## config.mk

```make
export PLATFORM = ihp-sg13g2
export DESIGN_NAME = tlb_op_ctrl_flat
export DESIGN_NICKNAME = d
export VERILOG_FILES = /design/src/rtl/tlb_op_pkg.sv /design/src/rtl/tlb_op_ctrl_if.sv /design/src/rtl/tlb_fill_index_gen.sv /design/src/rtl/tlb_op_ctrl.sv /design/src/flat_wrapper.sv
export SDC_FILE = /design/constraint.sdc
export NUM_CORES = 1
export LEC_CHECK = 0
export BUFFER_PORTS_ARGS = -buffer_cell sg13g2_buf_2
export CAP_MARGIN = 25
export CORE_ASPECT_RATIO = 1.1
export CORE_UTILIZATION = 39
export DETAILED_ROUTE_END_ITERATION = 7
export PLACE_DENSITY = 0.75
export SYNTH_ARGS = -nofsm -noshare
export SYNTH_HDL_FRONTEND = slang
export SYNTH_HIERARCHICAL = 1
export SYNTH_SLANG_ARGS = --single-unit
```

## constraint.sdc

```tcl
create_clock -name clk -period 5.5 [get_ports clk]
set_clock_uncertainty 0.2 [all_clocks]
set_input_delay 0.275 -clock clk [delete_from_list [all_inputs] [get_ports clk]]
set_output_delay 0.275 -clock clk [all_outputs]
set_load 0.02 [all_outputs]
```

## src/rtl/tlb_op_pkg.sv

```systemverilog
// Shared definitions for the TLB-maintenance sequencer: op codes, entry layout,
// ELO bit positions, FSM states and the write-entry packing helper.
package tlb_op_pkg;

  localparam int TLB_ENTRY_W = 89;

  typedef enum logic [2:0] {
    OP_SRCH = 3'd0,
    OP_RD   = 3'd1,
    OP_WR   = 3'd2,
    OP_FILL = 3'd3,
    OP_INV  = 3'd4
  } tlb_op_e;

  localparam logic [2:0] INV_OP_ILLEGAL = 3'd7;

  localparam int ELO_V   = 0;
  localparam int ELO_D   = 1;
  localparam int ELO_PLV = 2;
  localparam int ELO_MAT = 4;
  localparam int ELO_G   = 6;
  localparam int ELO_PPN = 8;
  localparam int PPN_W   = 20;

  // Packed entry, LSB first: odd page, even page, then the shared tag fields.
  localparam int ENT_V1   = 0;
  localparam int ENT_D1   = 1;
  localparam int ENT_PLV1 = 2;
  localparam int ENT_MAT1 = 4;
  localparam int ENT_PFN1 = 6;
  localparam int ENT_V0   = 26;
  localparam int ENT_D0   = 27;
  localparam int ENT_PLV0 = 28;
  localparam int ENT_MAT0 = 30;
  localparam int ENT_PFN0 = 32;
  localparam int ENT_G    = 52;
  localparam int ENT_E    = 53;
  localparam int ENT_PS   = 54;
  localparam int ENT_ASID = 60;
  localparam int ENT_VPN2 = 70;

  typedef enum logic [1:0] {
    ST_IDLE  = 2'd0,
    ST_ISSUE = 2'd1,
    ST_WAIT  = 2'd2,
    ST_DONE  = 2'd3
  } tlb_state_e;

  function automatic logic [TLB_ENTRY_W-1:0] build_entry(
    input logic [18:0] vppn,
    input logic [9:0]  asid,
    input logic [5:0]  ps,
    input logic        refill,
    input logic        ne,
    input logic [31:0] elo0,
    input logic [31:0] elo1
  );
    logic [TLB_ENTRY_W-1:0] ent;
    ent = '0;
    ent[ENT_VPN2 +: 19]    = vppn;
    ent[ENT_ASID +: 10]    = asid;
    ent[ENT_PS +: 6]       = ps;
    ent[ENT_E]             = refill | ~ne;
    ent[ENT_G]             = elo0[ELO_G] & elo1[ELO_G];
    ent[ENT_PFN0 +: PPN_W] = elo0[ELO_PPN +: PPN_W];
    ent[ENT_MAT0 +: 2]     = elo0[ELO_MAT +: 2];
    ent[ENT_PLV0 +: 2]     = elo0[ELO_PLV +: 2];
    ent[ENT_D0]            = elo0[ELO_D];
    ent[ENT_V0]            = elo0[ELO_V];
    ent[ENT_PFN1 +: PPN_W] = elo1[ELO_PPN +: PPN_W];
    ent[ENT_MAT1 +: 2]     = elo1[ELO_MAT +: 2];
    ent[ENT_PLV1 +: 2]     = elo1[ELO_PLV +: 2];
    ent[ENT_D1]            = elo1[ELO_D];
    ent[ENT_V1]            = elo1[ELO_V];
    return ent;
  endfunction

endpackage

```

## src/rtl/tlb_op_ctrl_if.sv

```systemverilog
// Command, CSR, TLB-port and result bundle of tlb_op_ctrl.
// slave = sequencer side, master = execute stage / TLB / CSR file side.
interface tlb_op_ctrl_if #(parameter int TLBNUM = 32);
  import tlb_op_pkg::*;
  localparam int IW = $clog2(TLBNUM);

  logic                   flush;
  logic                   cmd_valid;
  logic                   cmd_ready;
  logic [2:0]             cmd_op;
  logic [2:0]             cmd_inv_op;
  logic [9:0]             cmd_inv_asid;
  logic [31:0]            cmd_inv_vaddr;
  logic [IW-1:0]          csr_tlbidx_index;
  logic [5:0]             csr_tlbidx_ps;
  logic                   csr_tlbidx_ne;
  logic [18:0]            csr_tlbehi_vppn;
  logic [9:0]             csr_asid;
  logic [31:0]            csr_tlbelo0;
  logic [31:0]            csr_tlbelo1;
  logic                   csr_tlbrefill;
  logic                   tlb_we;
  logic                   tlb_fill_mode;
  logic [IW-1:0]          tlb_w_index;
  logic [IW-1:0]          tlb_f_index;
  logic [TLB_ENTRY_W-1:0] tlb_w_entry;
  logic [IW-1:0]          tlb_r_index;
  logic                   tlb_check_mode;
  logic [18:0]            tlb_s_vpn2;
  logic [9:0]             tlb_s_asid;
  logic                   tlb_inv_valid;
  logic [2:0]             tlb_inv_op;
  logic [31:0]            tlb_inv_vaddr;
  logic [9:0]             tlb_inv_asid;
  logic [TLB_ENTRY_W-1:0] tlb_r_entry;
  logic [IW-1:0]          tlb_s_index;
  logic                   tlb_rs_e;
  logic                   res_valid;
  logic [2:0]             res_op;
  logic                   res_err;
  logic                   res_ne;
  logic [IW-1:0]          res_index;
  logic [TLB_ENTRY_W-1:0] res_entry;

  modport slave (
    input  flush, cmd_valid, cmd_op, cmd_inv_op, cmd_inv_asid, cmd_inv_vaddr,
           csr_tlbidx_index, csr_tlbidx_ps, csr_tlbidx_ne, csr_tlbehi_vppn, csr_asid,
           csr_tlbelo0, csr_tlbelo1, csr_tlbrefill, tlb_r_entry, tlb_s_index, tlb_rs_e,
    output cmd_ready, tlb_we, tlb_fill_mode, tlb_w_index, tlb_f_index, tlb_w_entry,
           tlb_r_index, tlb_check_mode, tlb_s_vpn2, tlb_s_asid, tlb_inv_valid,
           tlb_inv_op, tlb_inv_vaddr, tlb_inv_asid, res_valid, res_op, res_err,
           res_ne, res_index, res_entry
  );

  modport master (
    output flush, cmd_valid, cmd_op, cmd_inv_op, cmd_inv_asid, cmd_inv_vaddr,
           csr_tlbidx_index, csr_tlbidx_ps, csr_tlbidx_ne, csr_tlbehi_vppn, csr_asid,
           csr_tlbelo0, csr_tlbelo1, csr_tlbrefill, tlb_r_entry, tlb_s_index, tlb_rs_e,
    input  cmd_ready, tlb_we, tlb_fill_mode, tlb_w_index, tlb_f_index, tlb_w_entry,
           tlb_r_index, tlb_check_mode, tlb_s_vpn2, tlb_s_asid, tlb_inv_valid,
           tlb_inv_op, tlb_inv_vaddr, tlb_inv_asid, res_valid, res_op, res_err,
           res_ne, res_index, res_entry
  );

endinterface

```

## src/rtl/tlb_fill_index_gen.sv

```systemverilog
// Free-running TLBFILL victim index. TLB_FILL_LFSR_EN selects a 16-bit Galois
// LFSR (x^16+x^14+x^13+x^11+1, seed 16'hACE1); otherwise a wrapping counter.
module tlb_fill_index_gen #(
  parameter int TLBNUM = 32
) (
  input  logic                      clk,
  input  logic                      rst,
  output logic [$clog2(TLBNUM)-1:0] idx
);
  localparam int IW = $clog2(TLBNUM);

`ifdef TLB_FILL_LFSR_EN
  logic [15:0] r_lfsr;

  // Right-shifting Galois form: taps 16,14,13,11 map to mask 16'hB400.
  always_ff @(posedge clk or posedge rst) begin
    if (rst) begin
      r_lfsr <= 16'hACE1;
    end else begin
      r_lfsr <= {1'b0, r_lfsr[15:1]} ^ (r_lfsr[0] ? 16'hB400 : 16'h0000);
    end
  end

  assign idx = r_lfsr[IW-1:0];
`else
  logic [IW-1:0] r_cnt;

  always_ff @(posedge clk or posedge rst) begin
    if (rst) begin
      r_cnt <= '0;
    end else begin
      r_cnt <= r_cnt + 1'b1;
    end
  end

  assign idx = r_cnt;
`endif

endmodule

```

## src/rtl/tlb_op_ctrl.sv

```systemverilog
// Sequencer for TLBSRCH/TLBRD/TLBWR/TLBFILL/INVTLB: one command at a time through
// IDLE->ISSUE->(WAIT)->DONE. Fill index source chosen by TLB_FILL_LFSR_EN.
module tlb_op_ctrl
  import tlb_op_pkg::*;
#(
  parameter int TLBNUM = 32
) (
  input  logic         clk,
  input  logic         rst,
  tlb_op_ctrl_if.slave io_tlb
);
  localparam int IW = $clog2(TLBNUM);

  tlb_state_e             r_state;
  tlb_state_e             w_state_next;
  logic [2:0]             r_op;
  logic [2:0]             r_inv_op;
  logic [9:0]             r_inv_asid;
  logic [31:0]            r_inv_vaddr;
  logic [IW-1:0]          r_index;
  logic [TLB_ENTRY_W-1:0] r_w_entry;
  logic                   r_res_ne;
  logic [IW-1:0]          r_res_index;
  logic [TLB_ENTRY_W-1:0] r_res_entry;
  logic [IW-1:0]          w_fill_idx;
  logic                   w_accept;
  logic                   w_illegal;
  logic                   w_flush;
  logic                   w_rd_e;

  tlb_fill_index_gen #(.TLBNUM(TLBNUM)) u_fill_idx (
    .clk (clk),
    .rst (rst),
    .idx (w_fill_idx)
  );

  assign w_accept  = (r_state == ST_IDLE) && io_tlb.cmd_valid;
  assign w_illegal = (r_op > 3'd4) || ((r_op == OP_INV) && (r_inv_op == INV_OP_ILLEGAL));
  assign w_flush   = io_tlb.flush && (r_state != ST_IDLE);
  assign w_rd_e    = io_tlb.tlb_r_entry[ENT_E];

  always_ff @(posedge clk or posedge rst) begin
    if (rst) begin
      r_state     <= ST_IDLE;
      r_op        <= '0;
      r_inv_op    <= '0;
      r_inv_asid  <= '0;
      r_inv_vaddr <= '0;
      r_index     <= '0;
      r_w_entry   <= '0;
      r_res_ne    <= 1'b0;
      r_res_index <= '0;
      r_res_entry <= '0;
    end else begin
      r_state <= w_state_next;
      if (w_accept) begin
        r_op        <= io_tlb.cmd_op;
        r_inv_op    <= io_tlb.cmd_inv_op;
        r_inv_asid  <= io_tlb.cmd_inv_asid;
        r_inv_vaddr <= io_tlb.cmd_inv_vaddr;
        r_index     <= io_tlb.csr_tlbidx_index;
        r_w_entry   <= build_entry(io_tlb.csr_tlbehi_vppn, io_tlb.csr_asid,
                                   io_tlb.csr_tlbidx_ps, io_tlb.csr_tlbrefill,
                                   io_tlb.csr_tlbidx_ne, io_tlb.csr_tlbelo0,
                                   io_tlb.csr_tlbelo1);
        r_res_ne    <= 1'b0;
        r_res_index <= '0;
        r_res_entry <= '0;
      end
      // Only RD and SRCH reach WAIT; the TLB return is valid in this cycle.
      if (r_state == ST_WAIT) begin
        if (r_op == OP_SRCH) begin
          r_res_ne    <= ~io_tlb.tlb_rs_e;
          r_res_index <= io_tlb.tlb_rs_e ? io_tlb.tlb_s_index : '0;
        end else begin
          r_res_ne    <= ~w_rd_e;
          r_res_entry <= w_rd_e ? io_tlb.tlb_r_entry : '0;
        end
      end
    end
  end

  always_comb begin
    w_state_next          = r_state;
    io_tlb.cmd_ready      = 1'b0;
    io_tlb.tlb_we         = 1'b0;
    io_tlb.tlb_fill_mode  = 1'b0;
    io_tlb.tlb_w_index    = '0;
    io_tlb.tlb_f_index    = '0;
    io_tlb.tlb_w_entry    = '0;
    io_tlb.tlb_r_index    = '0;
    io_tlb.tlb_check_mode = 1'b0;
    io_tlb.tlb_s_vpn2     = '0;
    io_tlb.tlb_s_asid     = '0;
    io_tlb.tlb_inv_valid  = 1'b0;
    io_tlb.tlb_inv_op     = '0;
    io_tlb.tlb_inv_vaddr  = '0;
    io_tlb.tlb_inv_asid   = '0;
    io_tlb.res_valid      = 1'b0;
    io_tlb.res_op         = '0;
    io_tlb.res_err        = 1'b0;
    io_tlb.res_ne         = 1'b0;
    io_tlb.res_index      = '0;
    io_tlb.res_entry      = '0;
    unique case (r_state)
      ST_IDLE: begin
        io_tlb.cmd_ready = ~rst;
        if (io_tlb.cmd_valid) w_state_next = ST_ISSUE;
      end
      ST_ISSUE: begin
        w_state_next = ST_DONE;
        if (!w_illegal) begin
          case (r_op)
            OP_WR: begin
              io_tlb.tlb_we      = 1'b1;
              io_tlb.tlb_w_index = r_index;
              io_tlb.tlb_w_entry = r_w_entry;
            end
            OP_FILL: begin
              io_tlb.tlb_we        = 1'b1;
              io_tlb.tlb_fill_mode = 1'b1;
              io_tlb.tlb_f_index   = w_fill_idx;
              io_tlb.tlb_w_entry   = r_w_entry;
            end
            OP_INV: begin
              io_tlb.tlb_inv_valid = 1'b1;
              io_tlb.tlb_inv_op    = r_inv_op;
              io_tlb.tlb_inv_vaddr = r_inv_vaddr;
              io_tlb.tlb_inv_asid  = r_inv_asid;
            end
            OP_RD: begin
              io_tlb.tlb_r_index = r_index;
              w_state_next       = ST_WAIT;
            end
            OP_SRCH: begin
              io_tlb.tlb_s_vpn2     = r_w_entry[ENT_VPN2 +: 19];
              io_tlb.tlb_s_asid     = r_w_entry[ENT_ASID +: 10];
              io_tlb.tlb_check_mode = 1'b1;
              w_state_next          = ST_WAIT;
            end
            default: ;
          endcase
        end
      end
      ST_WAIT: w_state_next = ST_DONE;
      ST_DONE: begin
        io_tlb.res_valid = 1'b1;
        io_tlb.res_op    = r_op;
        io_tlb.res_err   = w_illegal;
        io_tlb.res_ne    = r_res_ne;
        io_tlb.res_index = r_res_index;
        io_tlb.res_entry = r_res_entry;
        w_state_next     = ST_IDLE;
      end
      default: w_state_next = ST_IDLE;
    endcase
    // A flush kills this cycle's strobes and result and abandons the command.
    if (w_flush) begin
      io_tlb.tlb_we        = 1'b0;
      io_tlb.tlb_inv_valid = 1'b0;
      io_tlb.res_valid     = 1'b0;
      w_state_next         = ST_IDLE;
    end
  end

endmodule

```

## src/flat_wrapper.sv

```systemverilog
// flat-port wrapper written by rule: the top's interface ports become plain ports
module tlb_op_ctrl_flat import tlb_op_pkg::*;
#(
  parameter int TLBNUM = 32
)
  (clk, rst, io_tlb_flush, io_tlb_cmd_valid, io_tlb_cmd_op, io_tlb_cmd_inv_op, io_tlb_cmd_inv_asid, io_tlb_cmd_inv_vaddr, io_tlb_csr_tlbidx_index, io_tlb_csr_tlbidx_ps, io_tlb_csr_tlbidx_ne, io_tlb_csr_tlbehi_vppn, io_tlb_csr_asid, io_tlb_csr_tlbelo0, io_tlb_csr_tlbelo1, io_tlb_csr_tlbrefill, io_tlb_tlb_r_entry, io_tlb_tlb_s_index, io_tlb_tlb_rs_e, io_tlb_cmd_ready, io_tlb_tlb_we, io_tlb_tlb_fill_mode, io_tlb_tlb_w_index, io_tlb_tlb_f_index, io_tlb_tlb_w_entry, io_tlb_tlb_r_index, io_tlb_tlb_check_mode, io_tlb_tlb_s_vpn2, io_tlb_tlb_s_asid, io_tlb_tlb_inv_valid, io_tlb_tlb_inv_op, io_tlb_tlb_inv_vaddr, io_tlb_tlb_inv_asid, io_tlb_res_valid, io_tlb_res_op, io_tlb_res_err, io_tlb_res_ne, io_tlb_res_index, io_tlb_res_entry);
  tlb_op_ctrl_if #(.TLBNUM(TLBNUM)) io_tlb_i ();
  input  logic clk;
  input  logic rst;
  input wire logic [$bits(io_tlb_i.flush)-1:0] io_tlb_flush;
  input wire logic [$bits(io_tlb_i.cmd_valid)-1:0] io_tlb_cmd_valid;
  input wire logic [$bits(io_tlb_i.cmd_op)-1:0] io_tlb_cmd_op;
  input wire logic [$bits(io_tlb_i.cmd_inv_op)-1:0] io_tlb_cmd_inv_op;
  input wire logic [$bits(io_tlb_i.cmd_inv_asid)-1:0] io_tlb_cmd_inv_asid;
  input wire logic [$bits(io_tlb_i.cmd_inv_vaddr)-1:0] io_tlb_cmd_inv_vaddr;
  input wire logic [$bits(io_tlb_i.csr_tlbidx_index)-1:0] io_tlb_csr_tlbidx_index;
  input wire logic [$bits(io_tlb_i.csr_tlbidx_ps)-1:0] io_tlb_csr_tlbidx_ps;
  input wire logic [$bits(io_tlb_i.csr_tlbidx_ne)-1:0] io_tlb_csr_tlbidx_ne;
  input wire logic [$bits(io_tlb_i.csr_tlbehi_vppn)-1:0] io_tlb_csr_tlbehi_vppn;
  input wire logic [$bits(io_tlb_i.csr_asid)-1:0] io_tlb_csr_asid;
  input wire logic [$bits(io_tlb_i.csr_tlbelo0)-1:0] io_tlb_csr_tlbelo0;
  input wire logic [$bits(io_tlb_i.csr_tlbelo1)-1:0] io_tlb_csr_tlbelo1;
  input wire logic [$bits(io_tlb_i.csr_tlbrefill)-1:0] io_tlb_csr_tlbrefill;
  input wire logic [$bits(io_tlb_i.tlb_r_entry)-1:0] io_tlb_tlb_r_entry;
  input wire logic [$bits(io_tlb_i.tlb_s_index)-1:0] io_tlb_tlb_s_index;
  input wire logic [$bits(io_tlb_i.tlb_rs_e)-1:0] io_tlb_tlb_rs_e;
  output wire logic [$bits(io_tlb_i.cmd_ready)-1:0] io_tlb_cmd_ready;
  output wire logic [$bits(io_tlb_i.tlb_we)-1:0] io_tlb_tlb_we;
  output wire logic [$bits(io_tlb_i.tlb_fill_mode)-1:0] io_tlb_tlb_fill_mode;
  output wire logic [$bits(io_tlb_i.tlb_w_index)-1:0] io_tlb_tlb_w_index;
  output wire logic [$bits(io_tlb_i.tlb_f_index)-1:0] io_tlb_tlb_f_index;
  output wire logic [$bits(io_tlb_i.tlb_w_entry)-1:0] io_tlb_tlb_w_entry;
  output wire logic [$bits(io_tlb_i.tlb_r_index)-1:0] io_tlb_tlb_r_index;
  output wire logic [$bits(io_tlb_i.tlb_check_mode)-1:0] io_tlb_tlb_check_mode;
  output wire logic [$bits(io_tlb_i.tlb_s_vpn2)-1:0] io_tlb_tlb_s_vpn2;
  output wire logic [$bits(io_tlb_i.tlb_s_asid)-1:0] io_tlb_tlb_s_asid;
  output wire logic [$bits(io_tlb_i.tlb_inv_valid)-1:0] io_tlb_tlb_inv_valid;
  output wire logic [$bits(io_tlb_i.tlb_inv_op)-1:0] io_tlb_tlb_inv_op;
  output wire logic [$bits(io_tlb_i.tlb_inv_vaddr)-1:0] io_tlb_tlb_inv_vaddr;
  output wire logic [$bits(io_tlb_i.tlb_inv_asid)-1:0] io_tlb_tlb_inv_asid;
  output wire logic [$bits(io_tlb_i.res_valid)-1:0] io_tlb_res_valid;
  output wire logic [$bits(io_tlb_i.res_op)-1:0] io_tlb_res_op;
  output wire logic [$bits(io_tlb_i.res_err)-1:0] io_tlb_res_err;
  output wire logic [$bits(io_tlb_i.res_ne)-1:0] io_tlb_res_ne;
  output wire logic [$bits(io_tlb_i.res_index)-1:0] io_tlb_res_index;
  output wire logic [$bits(io_tlb_i.res_entry)-1:0] io_tlb_res_entry;
  assign io_tlb_i.flush = io_tlb_flush;
  assign io_tlb_i.cmd_valid = io_tlb_cmd_valid;
  assign io_tlb_i.cmd_op = io_tlb_cmd_op;
  assign io_tlb_i.cmd_inv_op = io_tlb_cmd_inv_op;
  assign io_tlb_i.cmd_inv_asid = io_tlb_cmd_inv_asid;
  assign io_tlb_i.cmd_inv_vaddr = io_tlb_cmd_inv_vaddr;
  assign io_tlb_i.csr_tlbidx_index = io_tlb_csr_tlbidx_index;
  assign io_tlb_i.csr_tlbidx_ps = io_tlb_csr_tlbidx_ps;
  assign io_tlb_i.csr_tlbidx_ne = io_tlb_csr_tlbidx_ne;
  assign io_tlb_i.csr_tlbehi_vppn = io_tlb_csr_tlbehi_vppn;
  assign io_tlb_i.csr_asid = io_tlb_csr_asid;
  assign io_tlb_i.csr_tlbelo0 = io_tlb_csr_tlbelo0;
  assign io_tlb_i.csr_tlbelo1 = io_tlb_csr_tlbelo1;
  assign io_tlb_i.csr_tlbrefill = io_tlb_csr_tlbrefill;
  assign io_tlb_i.tlb_r_entry = io_tlb_tlb_r_entry;
  assign io_tlb_i.tlb_s_index = io_tlb_tlb_s_index;
  assign io_tlb_i.tlb_rs_e = io_tlb_tlb_rs_e;
  assign io_tlb_cmd_ready = io_tlb_i.cmd_ready;
  assign io_tlb_tlb_we = io_tlb_i.tlb_we;
  assign io_tlb_tlb_fill_mode = io_tlb_i.tlb_fill_mode;
  assign io_tlb_tlb_w_index = io_tlb_i.tlb_w_index;
  assign io_tlb_tlb_f_index = io_tlb_i.tlb_f_index;
  assign io_tlb_tlb_w_entry = io_tlb_i.tlb_w_entry;
  assign io_tlb_tlb_r_index = io_tlb_i.tlb_r_index;
  assign io_tlb_tlb_check_mode = io_tlb_i.tlb_check_mode;
  assign io_tlb_tlb_s_vpn2 = io_tlb_i.tlb_s_vpn2;
  assign io_tlb_tlb_s_asid = io_tlb_i.tlb_s_asid;
  assign io_tlb_tlb_inv_valid = io_tlb_i.tlb_inv_valid;
  assign io_tlb_tlb_inv_op = io_tlb_i.tlb_inv_op;
  assign io_tlb_tlb_inv_vaddr = io_tlb_i.tlb_inv_vaddr;
  assign io_tlb_tlb_inv_asid = io_tlb_i.tlb_inv_asid;
  assign io_tlb_res_valid = io_tlb_i.res_valid;
  assign io_tlb_res_op = io_tlb_i.res_op;
  assign io_tlb_res_err = io_tlb_i.res_err;
  assign io_tlb_res_ne = io_tlb_i.res_ne;
  assign io_tlb_res_index = io_tlb_i.res_index;
  assign io_tlb_res_entry = io_tlb_i.res_entry;
  tlb_op_ctrl #(.TLBNUM(TLBNUM)) u_core (.clk(clk), .rst(rst), .io_tlb(io_tlb_i));
endmodule
```

* Word level (Yosys, flattened, before mapping) *
Index checks and enable logic that the tools add are counted.

cells by class
  add/subtract/negate cells = 1
  magnitude comparators = 1
  eq/ne operators = 9
  mux-type cells = 65
  bitwise logic cells = 6
  reduce and logical (&&, ||, !) cells = 10

operators by type and width
  kind                   count
  $mux W89               8
  $mux W32               3
  $mux W5                14
  $mux W10               6
  $mux W19               3
  $mux W1                23
  $mux W3                4
  $pmux W2 S4            1
  $eq A3 B2 Y1 const B   2
  $eq A3 B3 Y1 const B   2
  $mux W2                3
  $add A5 B1 Y5 const B  1
  $eq A2 B2 Y1 const B   2
  $not A1 Y1             4
  $reduce_bool A2 Y1     2
  $reduce_or A2 Y1       2
  $eq A3 B1 Y1 const B   1
  $gt A3 B3 Y1 const B   1
  $logic_and A1 B1 Y1    3
  $logic_not A3 Y1       1
  $ne A3 B2 Y1 const B   1
  $eq A2 B1 Y1 const B   1
  $logic_not A2 Y1       1
  $and A1 B1 Y1          1
  2 further kinds        2

word-level totals
  register bits after elaboration = 244
  output and inout port bits = 283
  word-level logic and storage cells = 103

* Longest topological paths before layout *
  word-level depth = 6
  depth in mapped cells = 7

* Cells and area by module *
Netlist, hierarchy kept.

modules (own cells, without submodules)
  module              instances  cells each  area each (µm²)  sequential area each (µm²)
  tlb_op_ctrl         1          1,157       21,526.0         11,708.3
  tlb_fill_index_gen  1          14          341.1            244.9

* Worst setup path after synthesis *
No wires, ideal clock.

  kind = register -> output
  start = register u_core.r_state[0]
  end = output io_tlb_tlb_inv_asid[2]
  data arrival time = 869 ps
  path slack = 4,156 ps
  cell stages (with the launch flop) = 7
  path through = dfrbpq_1 > buf_8 > nand3b_1 > nor4_1 > buf_2 > buf_8 > and2_1

on the way
  cells in the longest elaborated chain, start to end = 2

RTL lines
  item                    line                text
  start, declared         tlb_op_ctrl.sv:14   tlb_state_e r_state;
  start signal, assigned  tlb_op_ctrl.sv:55   r_state <= w_state_next;
  $eq A2 B1 Y1            tlb_op_ctrl.sv:105  unique case (r_state)
  $mux W10                tlb_op_ctrl.sv:105
  end, declared           flat_wrapper.sv:40  output wire logic [$bits(io_tlb_i.tlb_inv_asid)-1:0] io_tlb_tlb_inv_asid;

Every way passes these cells.

* Worst setup path after layout *
  start = register u_core.r_state[0]
  end = output io_tlb_tlb_inv_asid[1]

The elaborated chain is that of the path after synthesis.

==> out/results.ini <==
[timing]
max_freq_mhz=345
setup_tns_ns=0
min_period_over_period_pct=52.6
setup_viol=0
worst_slew_pin_slew_ns=0.687
finalMaxSlewViolations=0
hold_viol_final=0
rsz0062_at_grt=no
relSlewSlack_pct=72.6
post-route-min-period_ns=2.89
setup_ws_ns=2.61
drv_fanout=0

[logic_synthesis]
synthFlopType=dfrbpq_1
ys_top_cells_by_area=dfrbpq_1, mux2_1, and2_1, or3_1, inv_1
synth_top_area_share_pct=54.7
yosys.area.top_type=dfrbpq_1
synth-seq-area-share_pct=54.7
postSynthCellCount=1171
ys_types=30
synth_area_per_cell_um2=18.7
syn-cell-area_um2=21900
ys_seq_elements=244
syn_nets=1424
yosys_warnings=5

[clock_network]
cts_tree=done
clock_latency_ns=0.29
clockBufferDepth=3
root_buffer=buf_8
cts.sinks=244
h-tree-depth=3
cts_setup_buffers=0
cts_inserted_buffers=40
path_clk_slew_ns=0.03

[run]
cap_violations=0

[global_routing]
grt_pass1_wl_mm=90.1
overflow=0
antenna_found_initial=0
grt_max_degree=9
grt_pass1_vias=11500
grt.total_usage_pct=10.6

[route]
wl_mm=61.3
routed-via-count=11100
drc_errors=0
metal4_length_mm=2.81
ant_nets=0
wl_metal3_mm=25.0
drt_iter0_markers=840
vias_per_cell=5.58
dr.pass1.iters=4
wl_metal2_mm=33.5
routedWlPerCell_um=30.9

[placed_design]
pre_cts_ws_ns=2.98
placed_cell_area_um2=26400
gp_congestion=0.621
place_inst=1756
hpwlAfterDp_mm=45.1
port_buffers=525

[finish]
regArea_um2=12000
antenna_cells=0
fin_nets=2236
layout_common_cells=buf_2, and2_1, dfrbpq_1, inv_1, dlygate4sd3_1
finish.instance_area_um2=31100
multi_input_area_um2=7640
stdcell_count=1983
layout_commonest_cell=buf_2
drive_gt1_share_pct=28.8
area_growth_pct=42.3
fillCellCount=2827
final_util_pct=56.3

[floorplanning]
chipHeight_um=283
die_x_um=261
die-area_um2=73900
initial_utilization_pct=39.5
io_pins=536
taps=0
rows=65
coreArea_um2=55300

[outcome]
status=finished, final reports clean

[pwr]
p_per_area_nw_per_um2=216
ir_drop_uv=2310
p_leak_uw=1.80

[worst_setup_path]
crit_arrival_ns=2.42
crit_path_end_kind=output pin
crit_path_start_kind=flip-flop
cp_max_fo=8
crit_type=flip-flop to output pin
cp.required_ns=5.03

[min_path]
hold_path_class=input pin to flip-flop

==> flip-flops by register name, summed over array words and instances, names as in the netlist <==
signal / cells
u_core/r_inv_asid: 10
u_core/r_res_ne: 1
u_core/r_inv_op: 3
u_core/u_fill_idx/idx: 5
u_core/r_state: 2
u_core/r_op: 3
u_core/r_inv_vaddr: 32
u_core/r_w_entry: 89
u_core/r_index: 5
u_core/r_res_index: 5
u_core/r_res_entry: 89
==> layer usage <==
layer | global-route usage [%] | part of all wire [%] | vias to the layer above
Metal5 | 0 | 0 | -
Metal4 | 0.767 | 4.6 | 0
Metal3 | 15.3 | 41 | 317
Metal2 | 27.7 | 55 | 5238
Metal1 | - | - | 5510
==> timing repair <==
item,CTS,global route
resized for setup,0,0
hold endpoints to repair,174,9
hold buffers,175,10
==> path summary, 6_finish.rpt <==
| check | from | end | slack, ns | cells after the start |
|---|---|---|---|---|
| min reg2reg | u_core/u_fill_idx/idx[4] | u_core/u_fill_idx/idx[4] | 0.08 | 1 |
| max | u_core/r_state[0] | io_tlb_tlb_inv_asid[1] | 2.61 | 9 |
| min in group asynchronous | rst | u_core/u_fill_idx/idx[4] | 0.10 | 2 |
| max in group asynchronous | rst | u_core/r_w_entry[7] | 3.54 | 8 |
| max reg2reg | u_core/r_state[1] | u_core/r_inv_vaddr[1] | 3.21 | 7 |
| min | io_tlb_tlb_r_entry[33] | u_core/r_res_entry[33] | 0.03 | 4 |
==> critical path, cell delays in order (launching register included) <==
cell and delay (ns):
dfrbpq_1 0.21, buf_1 0.19, nand3b_1 0.12, nor4_1 0.54
buf_1 0.28, buf_1 0.17, buf_1 0.18, buf_1 0.17
and2_1 0.14, buf_2 0.13
==> final cells by class <==
class / instances / share of cell area, %
clock inverter: 1 / 0.0350
sequential: 244 / 38.4
inverter: 188 / 3.29
clock buffer: 41 / 5.35
multi-input combinational: 656 / 24.6
timing repair buffer: 853 / 28.3
==> Yosys cell counts, types with 3 or more instances <==
cell type,count
and2_1,277
buf_1,21
buf_16,8
buf_2,28
buf_4,15
buf_8,11
dfrbpq_1,244
inv_1,188
mux2_1,142
nand2b_1,4
nand3b_1,4
nor2_1,5
nor2b_1,4
nor3_1,4
o21ai_1,103
or3_1,94
xnor2_1,3
==> power by group <==
group	switching, µW	internal [µW]
registers	290	3390
logic	766	790
clock network	519	966
==> cell families (layout without fill, tap and decap cells) <==
group,Yosys count,count (layout),synth area share (%)
mux,142,142,11.8
buf+inv,271,1083,10.4
xor+xnor,4,4,0.266
compound gates,106,106,4.45
flops,244,244,54.7
simple gates,404,404,18.5
==> metrics by stage <==
stage | total power [µW] | hold slack (ns)
2_1_floorplan | 4770 | 0.0595
3_3_place_gp | 5080 | 0.0713
3_5_place_dp | 5120 | 0.0766
4_1_cts | 6690 | 0.00000960
5_1_grt | 7000 | 0.000201
6_report | 6720 | 0.0255
(Power assumes the default switching activity.)
